File: src/rtl/glitc_threshold_servo.sv
// glitc_threshold_servo: snapshot-driven threshold servo for a dual trigger scaler; optional deadband via SERVO_DEADBAND_EN
module glitc_threshold_servo #(
  parameter int THR_BITS = 16,
  parameter int GAIN_SHIFT = 4,
  parameter int MAX_STEP = 64,
  parameter int DEADBAND = 8,
  parameter logic [THR_BITS-1:0] THR_RESET = {1'b1, {(THR_BITS-1){1'b0}}}
) (
  input  logic                clk_i,
  input  logic                rst_i,
  input  logic                enable_i,
  input  logic                scaler_valid_i,
  input  logic [23:0]         upper_scaler_i,
  input  logic [23:0]         lower_scaler_i,
  input  logic [22:0]         goal_i,
  input  logic                thr_load_i,
  input  logic                thr_load_sel_i,
  input  logic [THR_BITS-1:0] thr_load_value_i,
  output logic [THR_BITS-1:0] upper_threshold_o,
  output logic [THR_BITS-1:0] lower_threshold_o,
  output logic                threshold_update_o,
  output logic                busy_o
);
  localparam logic [2:0] IDLE = 3'd0, CAPTURE = 3'd1, CALC_U = 3'd2, CALC_L = 3'd3, APPLY = 3'd4;
  localparam logic signed [23:0] MS = 24'(MAX_STEP);
  localparam logic signed [23:0] TMAX = 24'((1 << THR_BITS) - 1);
`ifdef SERVO_DEADBAND_EN
  localparam logic signed [23:0] DB = 24'(DEADBAND);
`else
  logic unused_db;
  assign unused_db = ^DEADBAND;
`endif
  logic [2:0] state_q, state_d;
  logic [23:0] up_q, up_d, lo_q, lo_d;
  logic [22:0] goal_q, goal_d;
  logic signed [23:0] su_q, su_d, sl_q, sl_d;
  logic [THR_BITS-1:0] thr_u_q, thr_u_d, thr_l_q, thr_l_d;
  logic upd_q, upd_d;

  function automatic logic signed [23:0] step_of(input logic [23:0] s, input logic [22:0] g);
    logic signed [23:0] err, raw;
    logic db;
    err = $signed({1'b0, s[22:0]} - {1'b0, g});
    raw = err >>> GAIN_SHIFT;
`ifdef SERVO_DEADBAND_EN
    db = err <= DB && err >= -DB;
`else
    db = 1'b0;
`endif
    return s[23] ? MS : db ? '0 : raw > MS ? MS : raw < -MS ? -MS : raw;
  endfunction

  function automatic logic [THR_BITS-1:0] sat_add(input logic [THR_BITS-1:0] t, input logic signed [23:0] st);
    logic signed [23:0] s;
    s = $signed(24'(t)) + st;
    return s < 0 ? '0 : s > TMAX ? '1 : s[THR_BITS-1:0];
  endfunction

  always_comb begin
    state_d = state_q;
    up_d = up_q;
    lo_d = lo_q;
    goal_d = goal_q;
    su_d = su_q;
    sl_d = sl_q;
    thr_u_d = thr_u_q;
    thr_l_d = thr_l_q;
    upd_d = 1'b0;
    if (thr_load_i) begin
      state_d = IDLE;
      thr_u_d = thr_load_sel_i ? thr_load_value_i : thr_u_q;
      thr_l_d = thr_load_sel_i ? thr_l_q : thr_load_value_i;
      upd_d = 1'b1;
    end else if (state_q == IDLE) begin
      state_d = scaler_valid_i && enable_i ? CAPTURE : IDLE;
      up_d = upper_scaler_i;
      lo_d = lower_scaler_i;
      goal_d = goal_i;
    end else if (state_q == CAPTURE) begin
      state_d = CALC_U;
    end else if (state_q == CALC_U) begin
      su_d = step_of(up_q, goal_q);
      state_d = CALC_L;
    end else if (state_q == CALC_L) begin
      sl_d = step_of(lo_q, goal_q);
      state_d = APPLY;
    end else if (state_q == APPLY) begin
      thr_u_d = sat_add(thr_u_q, su_q);
      thr_l_d = sat_add(thr_l_q, sl_q);
      upd_d = thr_u_d != thr_u_q || thr_l_d != thr_l_q;
      state_d = IDLE;
    end else begin
      state_d = IDLE;
    end
  end

  always_ff @(posedge clk_i) begin
    if (rst_i) begin
      state_q <= IDLE;
      up_q <= '0;
      lo_q <= '0;
      goal_q <= '0;
      su_q <= '0;
      sl_q <= '0;
      thr_u_q <= THR_RESET;
      thr_l_q <= THR_RESET;
      upd_q <= 1'b0;
    end else begin
      state_q <= state_d;
      up_q <= up_d;
      lo_q <= lo_d;
      goal_q <= goal_d;
      su_q <= su_d;
      sl_q <= sl_d;
      thr_u_q <= thr_u_d;
      thr_l_q <= thr_l_d;
      upd_q <= upd_d;
    end
  end

  assign upper_threshold_o = thr_u_q;
  assign lower_threshold_o = thr_l_q;
  assign threshold_update_o = upd_q;
  assign busy_o = state_q != IDLE;
endmodule

File: config.mk
export PLATFORM = asap7
export DESIGN_NAME = glitc_threshold_servo
export DESIGN_NICKNAME = d
export VERILOG_FILES = /design/src/rtl/glitc_threshold_servo.sv
export SDC_FILE = /design/constraint.sdc
export NUM_CORES = 1
export LEC_CHECK = 0
export BUFFER_PORTS_ARGS = -buffer_cell BUFx2_ASAP7_75t_R
export CORE_AREA = 1 1 26.1 26.3
export CORNER = TC
export DETAILED_ROUTE_END_ITERATION = 12
export DIE_AREA = 0 0 27.1 27.3
export HOLD_SLACK_MARGIN = 8.0
export SYNTH_ARGS = -nofsm -noshare
export SYNTH_HDL_FRONTEND = slang
export SYNTH_SLANG_ARGS = --single-unit
File: constraint.sdc
# times in ps, capacitances in fF
create_clock -name clk_i -period 525 [get_ports clk_i]
set_clock_uncertainty 20 [all_clocks]
set_input_delay 78.75 -clock clk_i [delete_from_list [all_inputs] [get_ports clk_i]]
set_output_delay 78.75 -clock clk_i [all_outputs]
set_load 0.5 [all_outputs]
==> flow_summary_export.csv, run 1 <==
group,metric,value,unit
worst_setup_path,crit_chain,"OA211x2, OR5x1, AO221x1, AND5x2, AOI211x1, BUFx6f, BUFx6f, AO21x1, XNOR2x2, OR5x1, OR4x1, OA21x2",
sta,drv_slew,0,
clocking,cts.sink_count,123,
power,irDropWorstVdd,3.26,mV
global_routing,grt_overflow,0,
floorplan,placementRows,93,
worst_setup_path,startpoint_type,"flop",
floorplan,core_area,629,um2
place,portBuffers,126,
synthesis,synthFlopType,"DFFHQNx1",
synthesis,synthArstFlopShare,0,%
sta,setup_viol,0,
finish,n_antenna_cell,0,
clocking,clockRootBuffer,"BUFx8",
sta,min_period,513,ps
floorplan,die_h,27.3,um
floorplan,dieArea,740,um2
floorplan,pin_count,127,
synthesis,avgSynthCellArea,0.123,um2
worst_setup_path,crit_path_end_kind,"flop",
synthesis,synth_cell_type_count,43,
synthesis,synth_fp_nets,1406,
clocking,cts_tree,"done",
clocking,htreeDepth,4,
finish,final_nets,1609,
routing,firstDrtPassIters,4,
worst_setup_path,worst_path_max_delay_cell,"DFFHQNx1",
sta,fmax,1950,MHz
power,power,0.00121,W
power,p_leak,171,nW
clocking,ctsLongestPathBuffers,2,
synthesis,synthCells,1310,
global_routing,grt_first_pass_wirelength,6390,um
global_routing,grt_max_degree,58,
routing,drc_errors,0,
worst_setup_path,reg2reg_depth,12,
worst_setup_path,path_max_fanout,7,
routing,via_per_inst,7.71,
worst_setup_path,cp_slowest_stage_delay,66,ps
clocking,clkTransAtPathRegs,13,ps
worst_setup_path,crit_required,576,ps
sta,tightest_slew,142,ps
worst_hold_path,hold_class,"in -> reg",
power,power_density,6330,mW/mm2
worst_setup_path,reg2reg_from,"su_q[1]$_SDFFE_PP0P_",
finish,final_core_util,30.3,%
run,maxCapViolations,0,
synthesis,synth-seq-area-share,22.2,%
synthesis,ys_ff_latch,123,
sta,relSlewSlack,55.7,%
global_routing,grt_use_total,6.77,%
finish,final_cells,1712,
finish,drive_above_1_share,52.8,%
place,dp_hpwl,3360,um
worst_setup_path,cp.arrival,564,ps
worst_setup_path,crit_path_end,"threshold_update_o$_SDFF_PP0_",
routing,num_vias,13206,
global_routing,grt_pass1_vias,12073,
routing,ant_nets,0,
place,gp_congestion,0.600,
floorplan,start_util,25.7,%
floorplan,die_x,27.1,um
sta,finalHoldViolations,0,
synthesis,syn_area,161,um2
routing,drtIter0Drc,369,
worst_setup_path,critical_path_class,"reg -> reg",
routing,wire_per_inst,2.47,um
finish,syn_to_final_growth,18.0,%
worst_setup_path,crit_path_start,"su_q[1]$_SDFFE_PP0P_",
sta,finalSetupTns,0,ps
worst_setup_path,timing.rr.end,"threshold_update_o$_SDFF_PP0_",
clocking,cts_made_buffers,17,
sta,finalCritPeriodShare,97.7,%
sta,rsz0062_at_grt,"true",
clocking,clkLatencyLatePin,84,ps
place,dp_cells,1602,
status,outcome,"completed",
routing,routed_wl,4230,um
worst_setup_path,reg2reg_slack,12,ps
synthesis,yosysWarnings,1,
-- worst min-delay path by stage --
stage	slack [ps]	from	cells past startpoint	end
2_1_floorplan	47	lower_threshold_o[0]$_SDFFE_PP0P_	1	lower_threshold_o[0]$_SDFFE_PP0P_
3_3_place_gp	56	lower_threshold_o[0]$_SDFFE_PP0P_	2	lower_threshold_o[0]$_SDFFE_PP0P_
3_5_place_dp	57	lower_threshold_o[0]$_SDFFE_PP0P_	2	lower_threshold_o[0]$_SDFFE_PP0P_
4_1_cts	8	lower_scaler_i[15]	2	lo_q[15]$_SDFFE_PP0P_
5_1_grt	8	lower_scaler_i[17]	2	lo_q[17]$_SDFFE_PP0P_
6_report	11	lower_scaler_i[15]	2	lo_q[15]$_SDFFE_PP0P_
-- cells by family after synthesis --
logic type | count (synthesis) | share of synthesized area [%]
xor gates and xnor gates | 142 | 14.1
buffers and inverters | 207 | 7.43
AOI/OAI and AO/OA | 389 | 29.6
DFF | 123 | 22.2
and+or+nand+nor | 420 | 24.1
adders and majority gates | 29 | 2.49
-- power breakdown --
| part | leakage (nW) | internal (W) | switching (W) |
|---|---|---|---|
| sequential | 27.8 | 0.000300 | 0.0000268 |
| combinational | 131 | 0.000234 | 0.000187 |
| clock | 12.4 | 0.000297 | 0.000161 |
| total | 171 | 0.000831 | 0.000375 |
-- per-stage QoR --
step / hold slack (ps) / setup WS [ps] / cell area (um2)
finish: 11.2 / 11.9 / 190
global route: 8.24 / -0.389 / 190
CTS: 8.39 / 2.49 / 190
floorplan: 46.8 / 2.69 / 161
global placement: 56.4 / 11.0 / 176
detailed placement: 57.1 / 4.13 / 176
-- synthesized netlist by cell type, drive strengths merged (8+ instances only) --
cell type / count / area [um2]
AND2: 80 / 7.00
AND3: 46 / 4.02
AND4: 16 / 1.63
AND5: 9 / 1.22
AO21: 74 / 6.47
AO22: 18 / 2.36
AO221: 36 / 5.25
AO32: 12 / 1.40
AOI21: 13 / 1.52
AOI211: 14 / 2.45
BUF: 93 / 7.00
DFFHQN: 123 / 35.9
INV: 114 / 5.00
MAJ: 26 / 3.41
NAND2: 116 / 10.1
NOR2: 43 / 3.76
NOR3: 8 / 1.28
OA21: 39 / 3.98
OA211: 132 / 15.4
OA31: 8 / 1.75
OAI21: 12 / 1.40
OR2: 43 / 3.76
OR3: 25 / 2.19
OR4: 14 / 1.43
OR5: 17 / 1.98
XNOR2: 106 / 17.0
XOR2: 36 / 5.77
-- repair_timing --
action                                  4_1_cts  5_1_grt
setup buffers                                12        8
hold endpoints to repair                     58        0
endpoints found under the setup margin        6       10
gates resized for setup                       1        5
pin swaps                                     1       14
hold buffers                                 58        0
-- layout make-up --
class                      count  area, um2
multi-input combinational    980        114
fill                        2736        439
sequential                   123       35.9
clock inverter                 9       1.44
timing repair buffer         277       22.1
tap                          186       5.42
clock buffer                  23       7.00
inverter                     114       5.06
-- cells in the final DEF (no fill, tap or decap), types with 13 or more instances in the layout --
cell,count
AND2x2,80
OR2x2,43
DFFHQNx1,122
AOI211x1,14
AOI21x1,13
BUFx16f,16
OA21x2,39
XOR2x2,36
XNOR2x2,104
AO22x1,18
OA211x2,132
AO221x1,36
BUFx3,85
AO21x1,72
OR4x1,14
MAJx2,26
NOR2x1,43
INVx1,109
AND3x1,46
BUFx2,184
NAND2x1,116
OR5x1,17
AND4x1,16
OR3x1,25
-- worst max-delay path: cells and delay by family, from the launching register on --
family	cells	cell delay (ps)
AND/OR/NAND/NOR	4	163
AO/OA/AOI/OAI	5	168
flip-flops	1	66
XOR/XNOR	1	38
buffers and inverters	2	49
-- flip-flops by register name, indices dropped and copies added, names as in the netlist --
name                flops
goal_q                 23
lo_q                   24
lower_threshold_o      16
sl_q                    8
state_q                 3
su_q                    8
threshold_update_o      1
up_q                   24
upper_threshold_o      16
-- layer usage --
layer / up-vias / share of wire, % / wire length (um) / track usage (%)
M1: 5076 / - / - / -
M7: - / 0 / 0 / 0
M4: 67 / 9.7 / 411 / 1.90
M2: 7303 / 42 / 1780 / 16.7
M5: 4 / 2.3 / 99 / 1.41
M6: 0 / 0 / 0 / 0
M3: 756 / 46 / 1930 / 12.9
No activity file was read; power rests on OpenSTA's default activity.
==> inputs of run 2 (changes only) <==
--- a/config.mk
+++ b/config.mk
@@ -11,6 +11,7 @@
 export DETAILED_ROUTE_END_ITERATION = 12
 export DIE_AREA = 0 0 27.1 27.3
 export HOLD_SLACK_MARGIN = 8.0
+export SETUP_SLACK_MARGIN = 30.0
 export SYNTH_ARGS = -nofsm -noshare
 export SYNTH_HDL_FRONTEND = slang
 export SYNTH_SLANG_ARGS = --single-unit
==> flow_summary_export.csv, run 2 (synthesized netlist as in run 1, its figures left out) <==
group,metric,value,unit
routing,drc_errors,0,
clocking,cts_tree,"done",
worst_setup_path,reg2reg_depth,12,
routing,wire_per_inst,2.44,um
worst_setup_path,path_max_fanout,6,
global_routing,grt_first_pass_wirelength,6380,um
clocking,cts.sink_count,123,
place,dp_hpwl,3340,um
routing,firstDrtPassIters,4,
finish,n_fill_cell,2831,
worst_setup_path,worst_path_max_delay_cell,"DFFHQNx1",
worst_setup_path,crit_chain,"OA211x2, OR5x1, AO221x1, AND5x2, AOI211x1, BUFx3, NAND2x1, AND3x1, OR4x1, OR5x1, OR4x1, OA21x2",
floorplan,core_area,629,um2
place,gp_congestion,0.593,
floorplan,start_util,25.7,%
routing,drtIter0Drc,401,
routing,ant_nets,0,
worst_setup_path,cp.depth,12,
worst_setup_path,startpoint_type,"flop",
clocking,htreeDepth,4,
worst_setup_path,cp.buffers_inverters,1,
global_routing,grt_max_degree,52,
sta,fmax,1970,MHz
place,dp_cells,1598,
run,maxCapViolations,0,
clocking,clkLatencyLatePin,84,ps
sta,rsz0062_at_grt,"true",
worst_setup_path,critical_path_class,"reg -> reg",
sta,drv_slew,0,
sta,hold_ws,12.3,ps
status,outcome,"completed",
finish,layout_commonest_cell,"BUFx2",
finish,final_cells,1742,
place,portBuffers,126,
power,p_leak,175,nW
worst_setup_path,cp.arrival,558,ps
floorplan,dieArea,740,um2
clocking,cts_made_buffers,17,
worst_hold_path,hold_class,"in -> reg",
global_routing,grt_use_total,6.79,%
routing,num_vias,13202,
finish,drive_above_1_share,54.1,%
floorplan,die_x,27.1,um
sta,min_period,506,ps
worst_setup_path,critPathTopFamily,"simple AND/OR/NAND/NOR gates",
sta,tightest_slew,140,ps
global_routing,grt_pass1_vias,11756,
worst_setup_path,cp_slowest_stage_delay,71,ps
floorplan,placementRows,93,
sta,relSlewSlack,56.3,%
finish,reg_top3,"lo_q x24, up_q x24, goal_q x23",
routing,routed_wl,4240,um
routing,via_per_inst,7.58,
finish,final_nets,1639,
sta,finalHoldViolations,0,
global_routing,grt_overflow,0,
power,power_density,6050,mW/mm2
clocking,ctsLongestPathBuffers,2,
worst_hold_path,hold_depth,2,
sta,finalSetupTns,0,ps
power,irDropWorstVdd,2.93,mV
clocking,clockRootBuffer,"BUFx8",
worst_setup_path,crit_path_end_kind,"flop",
finish,n_antenna_cell,0,
worst_setup_path,crit_required,577,ps
finish,syn_to_final_growth,19.4,%
sta,setup_viol,0,
sta,finalCritPeriodShare,96.4,%
finish,mostFrequentLayoutCells,"BUFx2 (188), OA211x2 (132), DFFHQNx1 (121)",
clocking,clkTransAtPathRegs,13,ps
floorplan,die_h,27.3,um
floorplan,pin_count,127,
run 2: cell type report:
cell class              instances  area [um2]  share of cell area [%]
multi-input cells             980         114                    59.1
inverters                     114        5.06                    2.63
repair buffers                307        24.8                    12.9
well taps                     186        5.42                    2.81
clock buffers                  19        5.82                    3.02
clock inverters                13        1.72                   0.893
flip-flops and latches        123        35.9                    18.6
run 2: timing repair:
item / in CTS / in global routing
pin swaps: 34 / 32
resized for setup: 6 / 8
endpoints found under the setup margin: 15 / 15
cloned: 1 / 0
endpoints found under the hold margin: 61 / 0
setup buffers: 30 / 20
hold buffers: 61 / 0
run 2: stage by stage:
stage / utilization, % / worst slack (ps) / cell area, um2 / total power [W]
finish: 30.6 / 18.7 / 193 / 0.00117
detailed placement: 27.9 / 9.63 / 176 / 0.000733
floorplan: - / 23.1 / 161 / 0.000668
CTS: 30.3 / 17.7 / 191 / 0.00116
global placement: 27.9 / 16.2 / 176 / 0.000731
global route: 30.6 / 3.81 / 193 / 0.00120
run 2: path summary, 6_finish.rpt:
| path | from | endpoint | slack (ps) |
|---|---|---|---|
| max | su_q[2]$_SDFFE_PP0P_ | threshold_update_o$_SDFF_PP0_ | 19 |
| min | lower_scaler_i[20] | lo_q[20]$_SDFFE_PP0P_ | 12 |
| max reg2reg | su_q[2]$_SDFFE_PP0P_ | threshold_update_o$_SDFF_PP0_ | 19 |
| min reg2reg | lower_threshold_o[0]$_SDFFE_PP0P_ | lower_threshold_o[0]$_SDFFE_PP0P_ | 57 |
run 2: routing by layer:
| metal | vias up | wire length (um) | global-route usage [%] |
|---|---|---|---|
| M1 | 5136 | - | - |
| M2 | 7275 | 1780 | 16.7 |
| M3 | 737 | 1960 | 12.9 |
| M4 | 54 | 419 | 2.28 |
| M5 | 0 | 81 | 1.23 |
| M6 | 0 | 0 | 0 |
| M7 | - | 0 | 0 |
run 2: report_power, final:
| group | internal [W] | switching [W] | leakage, nW |
|---|---|---|---|
| Clock | 0.000250 | 0.000159 | 10.8 |
| Sequential | 0.000300 | 0.0000255 | 27.8 |
| Combinational | 0.000240 | 0.000191 | 136 |
| Total | 0.000791 | 0.000375 | 175 |
==> inputs of run 3 (changes only) <==
--- a/config.mk
+++ b/config.mk
@@ -10,7 +10,9 @@
 export CORNER = TC
 export DETAILED_ROUTE_END_ITERATION = 12
 export DIE_AREA = 0 0 27.1 27.3
+export GPL_ROUTABILITY_DRIVEN = 0
 export HOLD_SLACK_MARGIN = 8.0
+export RECOVER_POWER = 50
 export SETUP_SLACK_MARGIN = 30.0
 export SYNTH_ARGS = -nofsm -noshare
 export SYNTH_HDL_FRONTEND = slang
==> flow_summary_export.csv, run 3 (synthesized netlist as in run 1, its figures left out) <==
group,metric,value,unit
finish,reg_top3,"lo_q x24, up_q x24, goal_q x23",
finish,final_nets,1639,
run,maxCapViolations,0,
floorplan,start_util,25.7,%
sta,min_period,506,ps
sta,tightest_slew,220,ps
routing,routed_wl,4250,um
worst_setup_path,reg2reg_depth,12,
finish,layout_commonest_cell,"BUFx2",
sta,finalHoldViolations,0,
worst_setup_path,reg2reg_slack,19,ps
routing,firstDrtPassIters,4,
finish,fin_area,192,um2
worst_hold_path,worstHoldEndpoint,"lo_q[20]$_SDFFE_PP0P_",
finish,regArea,35.9,um2
floorplan,core_area,629,um2
worst_hold_path,min_from,"lower_scaler_i[20]",
global_routing,grt_pass1_vias,11756,
finish,n_antenna_cell,0,
power,power_density,6060,mW/mm2
sta,fmax,1980,MHz
clocking,cts_made_buffers,17,
sta,finalCritPeriodShare,96.3,%
clocking,htreeDepth,4,
worst_hold_path,hold_depth,2,
finish,drive_above_1_share,54.0,%
finish,multi_input_area,114,um2
clocking,clkTransAtPathRegs,13,ps
power,irDropWorstVdd,2.92,mV
worst_setup_path,critical_path_class,"reg -> reg",
sta,fin_ws,19.3,ps
worst_setup_path,path_max_fanout,6,
status,outcome,"completed",
worst_setup_path,crit_path_end_kind,"flop",
sta,drv_slew,0,
sta,rsz0062_at_grt,"true",
routing,num_vias,13180,
clocking,cts.sink_count,123,
worst_setup_path,crit_chain,"OA211x2, OR5x1, AO221x1, AND5x2, AOI211x1, BUFx3, NAND2x1, AND3x1, OR4x1, OR5x1, OR4x1, OA21x2",
floorplan,dieArea,740,um2
worst_setup_path,cp.buffers_inverters,1,
global_routing,grt_first_pass_wirelength,6380,um
sta,finalSetupTns,0,ps
clocking,clkLatencyLatePin,84,ps
place,pre_cts_slack,9.63,ps
routing,wire_per_inst,2.44,um
global_routing,grt_use_total,6.79,%
sta,relSlewSlack,31.3,%
worst_setup_path,critPathTopFamily,"simple AND/OR/NAND/NOR gates",
worst_setup_path,cp_slowest_stage_delay,70,ps
finish,syn_to_final_growth,19.1,%
floorplan,pin_count,127,
clocking,ctsLongestPathBuffers,2,
worst_setup_path,crit_required,577,ps
routing,via_per_inst,7.57,
worst_setup_path,startpoint_type,"flop",
floorplan,die_h,27.3,um
routing,ant_nets,0,
worst_setup_path,timing.rr.end,"threshold_update_o$_SDFF_PP0_",
place,placed_area,176,um2
worst_setup_path,reg2reg_from,"su_q[2]$_SDFFE_PP0P_",
global_routing,grt_overflow,0,
worst_hold_path,hold_class,"in -> reg",
routing,drtIter0Drc,420,
power,p_leak,174,nW
finish,mostFrequentLayoutCells,"BUFx2 (208), OA211x2 (132), DFFHQNx1 (121)",
sta,setup_viol,0,
place,dp_hpwl,3340,um
finish,n_fill_cell,2843,
clocking,clockRootBuffer,"BUFx8",
clocking,cts_tree,"done",
global_routing,grt_max_degree,52,
worst_setup_path,cp.arrival,558,ps
place,portBuffers,126,
routing,drc_errors,0,
floorplan,placementRows,93,
worst_setup_path,worst_path_max_delay_cell,"DFFHQNx1",
floorplan,die_x,27.1,um
==> run 3: cell count changes in the layout (fill, tap and decap cells not counted) <==
cell,delta
BUFx2,+20
INVx2,-1
BUFx3,-17
INVx1,+1
BUFx6f,-3
==> run 3: stage by stage <==
step / utilization, % / total power (W) / instances / hold slack, ps
after floorplan: - / 0.000668 / 1310 / 46.8
after detailed placement: 27.9 / 0.000733 / 1598 / 56.5
final: 30.6 / 0.00116 / 1742 / 12.4
after CTS: 30.3 / 0.00116 / 1722 / 8.19
after global routing: 30.6 / 0.00120 / 1742 / 8.46
after global placement: 27.9 / 0.000731 / 1598 / 56.6
==> run 3: layout make-up <==
cell class              count  area share [%]
clock inverters            13           0.895
well taps                 186            2.82
multi-input cells         980            59.3
flip-flops and latches    123            18.7
repair buffers            307            12.7
inverters                 114            2.62
clock buffers              19            3.03
==> run 3: worst max path at each step <==
stage	cells after the start	endpoint	start
after global placement	15	threshold_update_o$_SDFF_PP0_	upper_threshold_o[0]$_SDFFE_PP0P_
after detailed placement	13	su_q[6]$_SDFFE_PP0P_	goal_q[1]$_SDFFE_PP0P_
after floorplan	14	threshold_update_o$_SDFF_PP0_	upper_threshold_o[0]$_SDFFE_PP0P_
final	12	threshold_update_o$_SDFF_PP0_	su_q[2]$_SDFFE_PP0P_
after CTS	14	su_q[6]$_SDFFE_PP0P_	goal_q[1]$_SDFFE_PP0P_
after global routing	15	threshold_update_o$_SDFF_PP0_	su_q[0]$_SDFFE_PP0P_
==> run 3: where the power goes <==
group | leakage, nW | internal [W] | switching [W]
Sequential | 27.8 | 0.000300 | 0.0000254
Clock | 10.8 | 0.000250 | 0.000159
Combinational | 135 | 0.000239 | 0.000191
Total | 174 | 0.000790 | 0.000375
==> run 3: per-layer routing <==
layer	wire length [um]	GRT usage (%)	vias up
M3	1950	12.9	731
M2	1780	16.7	7260
M7	0	0	-
M4	425	2.28	54
M5	81	1.23	0
M1	-	-	5135
M6	0	0	0
==> run 3: timing repair <==
item                                    in CTS  in global routing
pin swaps                                   34                 32
gates cloned                                 1                  0
setup buffers                               30                 20
hold buffers                                61                  0
hold endpoints to repair                    61                  0
endpoints found under the setup margin      15                 15
gates resized for setup                      6                  8
